**src/rtl/hankel_pkg.sv**
```systemverilog
// Shared types and defaults for the Hankel sample-source path.
package hankel_pkg;

  localparam int DATA_W_DEF = 16;
  localparam int ADDR_W_DEF = 8;
  localparam int DEPTH_DEF  = 64;

  typedef enum logic [1:0] {
    IDLE    = 2'd0,
    CAPTURE = 2'd1,
    READY   = 2'd2
  } state_t;

  localparam logic [15:0] RD_ERR_DATA = 16'hFFFF;

endpackage

```
**src/rtl/hankel_src_ram.sv**
```systemverilog
// DEPTH x DATA_W sample store: synchronous write, registered read on rd_en, no reset.
module hankel_src_ram #(
  parameter int DATA_W = 16,
  parameter int AW     = 6,
  parameter int DEPTH  = 64
) (
  input  logic              clk,
  input  logic              wr_en,
  input  logic [AW-1:0]     wr_addr,
  input  logic [DATA_W-1:0] wr_data,
  input  logic              rd_en,
  input  logic [AW-1:0]     rd_addr,
  output logic [DATA_W-1:0] rd_data
);

  logic [DATA_W-1:0] mem [DEPTH];

  always_ff @(posedge clk) begin
    if (wr_en) mem[wr_addr] <= wr_data;
    if (rd_en) rd_data <= mem[rd_addr];
  end

endmodule

```
**src/rtl/hankel_src_buffer.sv**
```systemverilog
// Capture buffer feeding hankel_matrix: burst-captures DEPTH samples, then serves 1-cycle random reads.
// Optional HANKEL_SRC_MEAN_SUB_EN: legal reads return sample minus the capture mean.
module hankel_src_buffer
  import hankel_pkg::*;
#(
  parameter int DATA_W = DATA_W_DEF,
  parameter int ADDR_W = ADDR_W_DEF,
  parameter int DEPTH  = DEPTH_DEF
) (
  input  logic              clk,
  input  logic              rst_n,
  input  logic              arm,
  input  logic              in_valid,
  input  logic [DATA_W-1:0] in_data,
  output logic              in_ready,
  output logic              cap_done,
  output logic              buf_rdy,
  input  logic              rd,
  input  logic [ADDR_W-1:0] addr,
  output logic [DATA_W-1:0] data,
  output logic              rd_err
);

  localparam int AW = $clog2(DEPTH);
  localparam logic [ADDR_W:0] LAST_PTR  = (ADDR_W + 1)'(DEPTH - 1);
  localparam logic [ADDR_W:0] DEPTH_LIM = (ADDR_W + 1)'(DEPTH);
  localparam logic [DATA_W-1:0] ERR_DAT = {DATA_W{1'b1}};

  state_t            state;
  logic [ADDR_W:0]   wr_ptr;
  logic              err_sel;
  logic              wr_en;
  logic              rd_ok;
  logic              last_wr;
  logic [DATA_W-1:0] ram_q;

  assign in_ready = (state == CAPTURE);
  assign buf_rdy  = (state == READY);
  // arm has priority over a sample arriving in the same cycle
  assign wr_en    = in_ready && in_valid && !arm;
  assign last_wr  = wr_en && (wr_ptr == LAST_PTR);
  assign rd_ok    = buf_rdy && ({1'b0, addr} < DEPTH_LIM);

  hankel_src_ram #(
    .DATA_W (DATA_W),
    .AW     (AW),
    .DEPTH  (DEPTH)
  ) u_ram (
    .clk     (clk),
    .wr_en   (wr_en),
    .wr_addr (wr_ptr[AW-1:0]),
    .wr_data (in_data),
    .rd_en   (rd && rd_ok),
    .rd_addr (addr[AW-1:0]),
    .rd_data (ram_q)
  );

  always_ff @(posedge clk) begin
    if (!rst_n) begin
      state    <= IDLE;
      wr_ptr   <= '0;
      cap_done <= 1'b0;
      rd_err   <= 1'b0;
      err_sel  <= 1'b1;
    end else begin
      cap_done <= 1'b0;
      rd_err   <= rd && !rd_ok;
      // err_sel only moves on a read, so data holds between reads
      if (rd) err_sel <= !rd_ok;
      if (arm) begin
        state  <= CAPTURE;
        wr_ptr <= '0;
      end else if (wr_en) begin
        wr_ptr <= wr_ptr + 1'b1;
        if (last_wr) begin
          state    <= READY;
          cap_done <= 1'b1;
        end
      end
    end
  end

`ifdef HANKEL_SRC_MEAN_SUB_EN
  localparam int SUM_W = DATA_W + AW;

  logic signed [SUM_W-1:0] sum;
  logic signed [SUM_W-1:0] sum_nxt;
  logic [DATA_W-1:0]       mean;
  logic [DATA_W-1:0]       rd_mean;

  assign sum_nxt = sum + SUM_W'(signed'(in_data));

  // rd_mean snapshots the mean at read time so held data never shifts when a new capture lands
  always_ff @(posedge clk) begin
    if (!rst_n) begin
      sum     <= '0;
      mean    <= '0;
      rd_mean <= '0;
    end else begin
      if (arm) begin
        sum <= '0;
      end else if (wr_en) begin
        sum <= sum_nxt;
        if (last_wr) mean <= DATA_W'(sum_nxt >>> AW);
      end
      if (rd && rd_ok) rd_mean <= mean;
    end
  end

  assign data = err_sel ? ERR_DAT : (ram_q - rd_mean);
`else
  assign data = err_sel ? ERR_DAT : ram_q;
`endif

endmodule
```
**config.mk**
```make
export PLATFORM = ihp-sg13g2
export DESIGN_NAME = hankel_src_buffer
export DESIGN_NICKNAME = d
export VERILOG_FILES = /design/src/rtl/hankel_pkg.sv /design/src/rtl/hankel_src_ram.sv /design/src/rtl/hankel_src_buffer.sv
export SDC_FILE = /design/constraint.sdc
export NUM_CORES = 1
export LEC_CHECK = 0
export BUFFER_PORTS_ARGS = -buffer_cell sg13g2_buf_2
export CAP_MARGIN = 20
export CELL_PAD_IN_SITES_DETAIL_PLACEMENT = 0
export CELL_PAD_IN_SITES_GLOBAL_PLACEMENT = 1
export CORE_MARGIN = 24
export CORE_UTILIZATION = 59
export DETAILED_ROUTE_END_ITERATION = 8
export GPL_ROUTABILITY_DRIVEN = 0
export PLACE_DENSITY_LB_ADDON = 0.12
export SYNTH_ARGS = -nofsm -noshare
export SYNTH_HDL_FRONTEND = slang
export SYNTH_SLANG_ARGS = --single-unit
```
**constraint.sdc**
```tcl
create_clock -name clk -period 2.1 [get_ports clk]
set_clock_uncertainty 0.1 [all_clocks]
set_input_delay 0.105 -clock clk [delete_from_list [all_inputs] [get_ports clk]]
set_output_delay 0.105 -clock clk [all_outputs]
set_load 0.05 [all_outputs]
```
==> impl_results.md, run 1 <==
- Worst skew pair latency: 0.41 ns
- Die W: 441 um
- Post-synth cell types: 38
- Post-DP HPWL: 139 mm
- Reg clk slew, reported paths: 0.02 ns
- Post-route minimum period: 2.03 ns
- Yosys Warn Count: 1
- Initial antenna violation count: 1
- RR Startpoint: state[0]
- Vias in the first global route: 31400
- Rel. slew slack: 79.2%
- Post-CTS Setup Bufs: 0
- Placed cell area: 98900 um^2
- CTS Root Cell: buf_16
- P&R area growth vs syn: 18.2%
- Worst Tran Pin Value: 0.521 ns
- Failing checks: fanout limit
- Synth top area share: 56.7%
- Yosys reg bits: 1054
- Hold_sp: in_data[11]
- CP arrival: 2.21 ns
- Longest Clk Path Bufs: 4
- Top cell type by total area after synthesis: dfrbpq_1
- Slew Viols, Final: 0
- Crit. End Element: register
- Logic pwr share: 3.7%
- DR vias: 29000
- Iter 0 DRT Violations: 1569
- Crit path buf inv count: 1
- Sw Ratio: 15.0%
- Worst vdd ir: 12.3 mV
- Setup CP Type: register to register
- Metal3 WL: 84.6 mm
- Max-fanout violation count: 2
- Synth area leaders: dfrbpq_1 (57%), mux2_1 (21%), mux4_1 (11%)
- Share of cells above drive strength 1: 9.66%
- DRC Markers: 0
- All-Layer GR Usage: 11.9%
- Post-route cell area: 108000 um^2
- IO buf count: 48
- Top cells by count, synth: mux2_1 (1073), dfrbpq_1 (1054), mux4_1 (260)
- Switching pwr: 7260 uW
- GRT Residual Overflow: 0
- R2R cell count: 6
- Largest net degree at the start of global routing: 17
- Syn avg cell area: 27.8 um^2
- RSZ-0062 raised after global routing: no
- Register area share after synthesis: 56.7%
- Clock tree from TritonCTS: built
- Period Utilization, post-route: 96.6%
- Pleak: 3.63 uW
- Worst EP required: 2.29 ns
- Largest stage delay, worst path: 0.36 ns
- Final wirelength: 181 mm
- Pwr Density: 448 nW/um^2
- Routed len/inst: 37.9 um
- Core ar.: 153000 um^2
- Fmax: 0.493 GHz
- Tap Cells: 0
- Top_reg_cell synth: dfrbpq_1
- Power Internal: 41000 uW
- Setup TNS: 0 ns
- DRT antenna net count: 0
- Routed wl Metal4: 3.65 mm
- First-pass GRT wire length: 260 mm
- Cells after Synth: 3275
- Reg-to-reg endpoint: u_ram.mem[34][0]
- Final setup fails: 0
- Sequential fraction of design power: 56.8%
- Worst path cell trace: nand3b_1 -> nor3_2 -> nand2_2 -> nor2_1 -> buf_2 -> mux2_1
- CP Launch Type: register
- Cell family with the largest share of critical-path delay: simple AND/OR/NAND/NOR gates
- Hold-critical path endpoint: u_ram.mem[15][11]
- Htree depth: 5
- Standard-cell rows: 103
- Clock Power Share: 39.6%
- Fin util: 70.4%
- Initial Utilization: 59.5%
- Via density: 6.08
- CP Max Fanout: 8
- Layout Nets: 4787
- Final Hold Fails: 0
- Cell with the most instances after synthesis: mux2_1
- Outcome: finished, violations left
- Hold depth: 2
- Total Die Area: 194000 um^2
- Chip Height: 441 um
- TritonRoute pass-1 iters: 5
- Clk sinks: 1054
- Wire length on Metal2: 92.3 mm
- R2r setup slk: 0.07 ns
- Hold Path Class: input pin to register
- Number of max-cap violations: 0
- Num CTS Buffers: 181
- Mapped Area: 91000 um^2
- Slowest CP cell: nor2_1
- I/O Pins: 49
kinds of logic after synthesis:
family | after synthesis | synth area share [%]
compound gates | 117 | 1.21
xor+xnor | 9 | 0.144
buf+inv | 390 | 6.14
flops | 1054 | 56.7
mux | 1333 | 32.3
other cells | 1 | 0.00797
simple gates | 371 | 3.49
final cells by class:
cell class	instances	area, um^2
diodes	2	10.9
clock buffers	185	8390
clock inverters	1	7.26
fillers	6173	45200
inverters	11	61.7
multi-input cells	1830	33800
flip-flops and latches	1054	51600
tie cells	1054	7650
repair buffers	626	6070
layer usage:
layer / share of wire (%) / track usage (%) / up-vias
Metal5: 0.039 / 0 / -
Metal4: 2.0 / 0.141 / 9
Metal3: 47 / 20.2 / 425
Metal2: 51 / 27.8 / 13600
Metal1: - / - / 14900
per-stage QoR:
step           setup WS (ns)  hold slack, ns  std cells  power (uW)
2_1_floorplan          0.729          0.0955       4328       28900
3_3_place_gp          -0.235           0.174       4555       29300
3_5_place_dp          -0.243           0.178       4555       29300
4_1_cts               0.0876         0.00982       4761       48200
5_1_grt               0.0317          0.0226       4761       49100
6_report              0.0718          0.0580       4763       48200
registers in the layout, indices dropped and copies added (netlist names):
name           count
u_ram.mem       1024
u_ram.rd_data     16
wr_ptr             9
state              2
cap_done           1
err_sel            1
rd_err             1
power groups by stage:
stage / clock, uW / sequential (uW) / combinational, uW
CTS: 19100 / 27400 / 1740
finish: 19100 / 27400 / 1770
global route: 19800 / 27400 / 1900
global placement: 0 / 27600 / 1700
floorplan: 0 / 27600 / 1260
detailed placement: 0 / 27600 / 1710
repair_timing:
item                       4_1_cts  5_1_grt
hold buffers                    20        0
gates resized for setup          0        3
hold endpoints to repair        96        0
setup endpoints to repair        0       17
worst max path at each step:
stage,start,end,slack [ns],cells past startpoint
floorplan,state[1],u_ram.mem[2][10],0.73,11
global placement,addr[1],u_ram.rd_data[2],-0.23,10
detailed placement,addr[1],u_ram.rd_data[2],-0.24,10
CTS,state[1],u_ram.mem[57][15],0.09,6
global route,state[0],u_ram.mem[43][14],0.03,6
finish,state[0],u_ram.mem[34][0],0.07,6
cells in the final DEF, fill, tap and decap left out, types with 37 or more instances in the layout:
| master | instances |
|---|---|
| buf_2 | 160 |
| dfrbpq_1 | 1054 |
| buf_1 | 359 |
| buf_8 | 37 |
| tiehi | 1054 |
| mux4_1 | 260 |
| buf_4 | 47 |
| nand2_1 | 60 |
| o21ai_1 | 72 |
| mux2_1 | 1073 |
| buf_16 | 188 |
| nor2_1 | 123 |
(Power assumes the default switching activity.)
==> inputs of run 2 (changes only) <==
--- a/config.mk
+++ b/config.mk
@@ -7,10 +7,8 @@
 export LEC_CHECK = 0
 export BUFFER_PORTS_ARGS = -buffer_cell sg13g2_buf_2
 export CAP_MARGIN = 20
-export CELL_PAD_IN_SITES_DETAIL_PLACEMENT = 0
-export CELL_PAD_IN_SITES_GLOBAL_PLACEMENT = 1
 export CORE_MARGIN = 24
-export CORE_UTILIZATION = 59
+export CORE_UTILIZATION = 60
 export DETAILED_ROUTE_END_ITERATION = 8
 export GPL_ROUTABILITY_DRIVEN = 0
 export PLACE_DENSITY_LB_ADDON = 0.12
==> constraint.sdc (replaced) <==
create_clock -name clk -period 2.1 [get_ports clk]
set_clock_uncertainty 0.1 [all_clocks]
set_input_delay 0.21 -clock clk [delete_from_list [all_inputs] [get_ports clk]]
set_output_delay 0.21 -clock clk [all_outputs]
set_load 0.05 [all_outputs]
==> run 2 against run 1 <==
- the flow still finishes with violations (fanout limit)
- final area increased by 0.76%
- critical path depth increased by 6
- routed wire length decreased by 1.1%
- flip-flop and latch count unchanged
- register-to-register slack improved by 0.08 ns
- worst hold slack improved by 0.00051 ns
- via count increased by 0.61%
- first-iteration DRC count decreased by 0.25%
- die area decreased by 1.5%
- sequential power about the same
- critical path type is now input pin to register
- highest routed layer unchanged
==> impl_results.md, run 2 (synthesized netlist as in run 1, its figures left out) <==
- TritonRoute pass-1 iters: 5
- Worst EP required: 2.27 ns
- Commonest non-fill, non-tap cell in the layout: mux2_1
- Reg with most FFs: u_ram.mem
- CP Launch Type: input pin
- Tap Cells: 0
- IO buf count: 48
- Reg-to-reg endpoint: u_ram.rd_data[2]
- Antenna fix cells: 0
- Htree depth: 5
- Slew Viols, Final: 0
- Max-fanout violation count: 1
- Standard-cell rows: 102
- Pleak: 3.44 uW
- Largest registers: u_ram.mem (1024), u_ram.rd_data (16), wr_ptr (9)
- Num CTS Buffers: 181
- Period Utilization, post-route: 97.8%
- Final setup fails: 0
- Worst skew pair latency: 0.41 ns
- Crit. End Element: register
- Final wirelength: 179 mm
- GRT Residual Overflow: 0
- Placed cell area: 99800 um^2
- Vias in the first global route: 31700
- Clock tree from TritonCTS: built
- Number of max-cap violations: 0
- Largest net degree at the start of global routing: 17
- Longest Clk Path Bufs: 4
- Post-route cell area: 108000 um^2
- Final Hold Fails: 0
- RR Startpoint: state[0]
- RSZ-0062 raised after global routing: no
- Setup TNS: 0 ns
- Hold Path Class: input pin to register
- Largest register FFs: 1024
- Routed len/inst: 37.4 um
- Hold slack: 0.0585 ns
- Chip Height: 437 um
- Reg clk slew, reported paths: 0.02 ns
- Layout Nets: 4808
- DRC Markers: 0
- CTS Root Cell: buf_16
- Power Total: 48200 uW
- Total Die Area: 191000 um^2
- Worst vdd ir: 7.80 mV
- CP arrival: 2.22 ns
- Share of cells above drive strength 1: 10.7%
- All-Layer GR Usage: 12.0%
- Layout Cells excl Fill: 4782
- Fmax: 0.487 GHz
- Post-route minimum period: 2.05 ns
- P&R area growth vs syn: 19.2%
- Rel. slew slack: 80.5%
- I/O Pins: 49
- First-pass GRT wire length: 260 mm
- Initial antenna violation count: 1
- Hold depth: 2
- Initial Utilization: 60.6%
- Post-DP HPWL: 138 mm
- DRT antenna net count: 0
- Core ar.: 150000 um^2
- Die W: 437 um
- Clk sinks: 1054
- Hold_sp: in_data[6]
- CP Max Fanout: 8
- Iter 0 DRT Violations: 1565
- Hold-critical path endpoint: u_ram.mem[49][6]
- Pwr Density: 445 nW/um^2
- DR vias: 29200
- Commonest non-fill, non-tap cells in the layout: mux2_1 (1073), dfrbpq_1 (1054), tiehi (1054), buf_1 (333), mux4_1 (260)
- Worst Tran Pin Value: 0.488 ns
- Placed cell count: 4582
- Failing checks: fanout limit
- Outcome: finished, violations left
- Via density: 6.10
- Setup CP Type: input pin to register
- R2r setup slk: 0.15 ns
- R2R cell count: 7
run 2: changes by cell type in the layout (fill, tap and decap cells not counted), sizes merged:
| cell | change |
|---|---|
| dlygate4sd3 | -6 |
| antennanp | -2 |
| buf | +27 |
run 2: worst max-delay path, stage by stage:
cell and delay, ns:
buf_2 0.20, buf_4 0.21, buf_8 0.12, buf_4 0.14, buf_8 0.10, buf_1 0.23, buf_1 0.18, mux4_1 0.16
nor2_1 0.07, a21oi_1 0.06, o21ai_1 0.39, nand2_1 0.12
run 2: layout make-up:
| type | instances | area, um^2 |
|---|---|---|
| Fill cell | 5871 | 41600 |
| Clock buffer | 185 | 8390 |
| Sequential cell | 1054 | 51600 |
| Tie cell | 1054 | 7650 |
| Clock inverter | 1 | 7.26 |
| Inverter | 11 | 61.7 |
| Timing Repair Buffer | 647 | 6900 |
| Multi-Input combinational cell | 1830 | 33800 |
run 2: stage by stage:
step                      setup slack (ns)  util [%]
after detailed placement            -0.294      66.5
after global routing                0.0150      72.3
after floorplan                      0.673         -
final                               0.0456      72.3
after global placement              -0.315      66.5
after CTS                           0.0842      72.3
run 2: worst max path at each step:
stage                        end  startpoint  slack, ns  depth (start not counted)
4_1_cts         u_ram.rd_data[4]    state[0]       0.08                          7
3_5_place_dp    u_ram.rd_data[4]     addr[1]      -0.29                         12
5_1_grt         u_ram.rd_data[1]    state[0]       0.02                          7
2_1_floorplan  u_ram.rd_data[13]     addr[2]       0.67                          8
3_3_place_gp    u_ram.rd_data[4]     addr[1]      -0.31                         12
6_report        u_ram.rd_data[4]     addr[1]       0.05                         12
run 2: where the power goes:
group | internal, uW | switching [uW]
Clock | 12800 | 6240
Sequential | 27300 | 43.2
Combinational | 815 | 953
run 2: layer usage:
| layer | routed length (um) | vias up | GRT usage (%) |
|---|---|---|---|
| Metal1 | - | 15000 | - |
| Metal3 | 81300 | 462 | 19.8 |
| Metal4 | 4630 | 13 | 0.428 |
| Metal2 | 92700 | 13700 | 28.5 |
| Metal5 | 79 | - | 0 |
run 2: timing repair:
item,CTS,global route
hold buffers,14,0
setup buffers,0,0
setup endpoints to repair,1,1
gates resized for setup,1,1
hold endpoints to repair,41,0
gates cloned,0,0
==> inputs of run 3 (changes only) <==
==> constraint.sdc (replaced) <==
create_clock -name clk -period 2.05 [get_ports clk]
set_clock_uncertainty 0.1 [all_clocks]
set_input_delay 0.205 -clock clk [delete_from_list [all_inputs] [get_ports clk]]
set_output_delay 0.205 -clock clk [all_outputs]
set_load 0.05 [all_outputs]
==> run 3 against run 2 <==
- the run still ends with fanout limit unresolved
- power grew 2.5%
- highest routed layer unchanged
- critical path depth is the same
- die area is the same
- sequential share of layout area grew 0.15 points
- count of clock-buffer cells in the layout is the same
- flip-flop and latch count is the same
- final area shrank 0.32%
==> impl_results.md, run 3 (synthesized netlist as in run 1, its figures left out) <==
- Share of cells above drive strength 1: 10.5%
- R2R cell count: 7
- Hold slack: 0.0572 ns
- Wire length on Metal2: 93.6 mm
- Fin util: 72.0%
- Number of max-cap violations: 0
- Largest register FFs: 1024
- P&R area growth vs syn: 18.8%
- I/O Pins: 49
- DRT antenna net count: 0
- Clk sinks: 1054
- Num CTS Buffers: 181
- Crit path buf inv count: 6
- Top Layer Used: Metal5
- Chip Height: 437 um
- Commonest non-fill, non-tap cell in the layout: mux2_1
- Vias in the first global route: 31800
- Worst skew pair latency: 0.41 ns
- All-Layer GR Usage: 12.1%
- Most used cell along the critical path: buf_2
- Initial Utilization: 60.6%
- Total Die Area: 191000 um^2
- Final setup fails: 0
- Crit. End Element: register
- Worst Tran Pin Value: 0.449 ns
- Largest registers: u_ram.mem (1024), u_ram.rd_data (16), wr_ptr (9)
- Hold Path Class: input pin to register
- Htree depth: 5
- Power Total: 49400 uW
- Worst EP required: 2.22 ns
- Hold_sp: in_data[7]
- Max-fanout violation count: 1
- Pleak: 3.45 uW
- Hold depth: 2
- CP arrival: 2.17 ns
- Standard-cell rows: 102
- Post-CTS Setup Bufs: 0
- Rel. slew slack: 82.1%
- Post-DP HPWL: 139 mm
- Initial antenna violation count: 2
- Antenna fix cells: 0
- Reg with most FFs: u_ram.mem
- Failing checks: fanout limit
- IO buf count: 48
- Pwr Density: 457 nW/um^2
- Placed cell area: 99400 um^2
- Hold-critical path endpoint: u_ram.mem[22][7]
- Metal3 WL: 81.5 mm
- Fmax: 0.499 GHz
- Routed wl Metal4: 5.27 mm
- Commonest non-fill, non-tap cells in the layout: mux2_1 (1073), dfrbpq_1 (1054), tiehi (1054), buf_1 (361), mux4_1 (260)
- Die W: 437 um
- Iter 0 DRT Violations: 1662
- CTS Root Cell: buf_16
- Post-route cell area: 108000 um^2
- Core ar.: 150000 um^2
- Slew Viols, Final: 0
- TritonRoute pass-1 iters: 4
- Final wirelength: 181 mm
- CP Depth: 12
- Outcome: finished, violations left
- Cell family with the largest share of critical-path delay: buffers and inverters
- Longest Clk Path Bufs: 4
- Via density: 6.11
- First-pass GRT wire length: 261 mm
- Largest stage delay, worst path: 0.36 ns
- Final Hold Fails: 0
- Slowest CP cell: o21ai_1
- Layout Nets: 4824
- Period Utilization, post-route: 97.7%
- CP Launch Type: input pin
- DRC Markers: 0
- Post-route minimum period: 2.00 ns
- DR vias: 29300
- Setup CP Type: input pin to register
- CP Max Fanout: 8
- Reg clk slew, reported paths: 0.02 ns
- RSZ-0062 raised after global routing: no
- Largest net degree at the start of global routing: 17
- RR Startpoint: state[1]
- Clock tree from TritonCTS: built
- Reg-to-reg endpoint: u_ram.mem[20][14]
- Worst vdd ir: 13.2 mV
- Tap Cells: 0
- GRT Residual Overflow: 0
- Worst path cell trace: buf_2 -> buf_16 -> buf_16 -> buf_2 -> buf_8 -> buf_2 -> mux4_1 -> nand2b_1 -> o21ai_1 -> a21oi_1 -> o21ai_1 -> nand2_1
- Routed len/inst: 37.6 um
- R2r setup slk: 0.18 ns
==> run 3: cell types whose count changed in the layout (fill, tap and decap cells not counted), moves of 4 or more <==
cell	previous run	this run
nand2_2	17	21
buf_2	150	180
buf_8	69	47
buf_4	78	58
nand2_1	60	56
buf_1	333	361
==> run 3: metrics by stage <==
step / worst slack, ns / TNS (ns) / cells
final: 0.0477 / 0 / 4798
after global placement: -0.459 / -2.05 / 4595
after detailed placement: -0.551 / -5.01 / 4597
after CTS: 0.0237 / 0 / 4798
after global routing: 0.00679 / 0 / 4798
after floorplan: 0.628 / 0 / 4328
==> run 3: layer usage <==
layer	up-vias	track usage, %
Metal3	539	19.9
Metal4	10	0.511
Metal2	13800	28.8
Metal5	-	0
Metal1	15000	-
==> run 3: how the worst max path moves through the flow <==
stage / endpoint / slack, ns / from
floorplan: u_ram.rd_data[13] / 0.63 / addr[2]
finish: u_ram.rd_data[2] / 0.05 / addr[2]
global placement: u_ram.rd_data[1] / -0.46 / addr[1]
global route: u_ram.mem[20][14] / 0.007 / state[1]
detailed placement: u_ram.rd_data[2] / -0.55 / addr[2]
CTS: u_ram.rd_data[1] / 0.02 / addr[1]
==> run 3: what timing repair did <==
item	4_1_cts	5_1_grt
endpoints found under the setup margin	4	60
hold buffers	15	0
gates resized for setup	1	11
gates cloned	0	0
pin swaps	0	3
endpoints found under the hold margin	40	0
==> run 3: where the power goes <==
| part | internal, uW | switching (uW) |
|---|---|---|
| clock | 13100 | 6400 |
| sequential | 28000 | 45.5 |
| combinational | 842 | 985 |
==> run 3: area by class of cell <==
cell class,instances,area [um^2]
tie cells,1054,7650
inverters,11,61.7
clock inverters,1,7.26
clock buffers,185,8390
repair buffers,663,6540
multi-input cells,1830,33800
flip-flops and latches,1054,51600
fillers,5874,42000
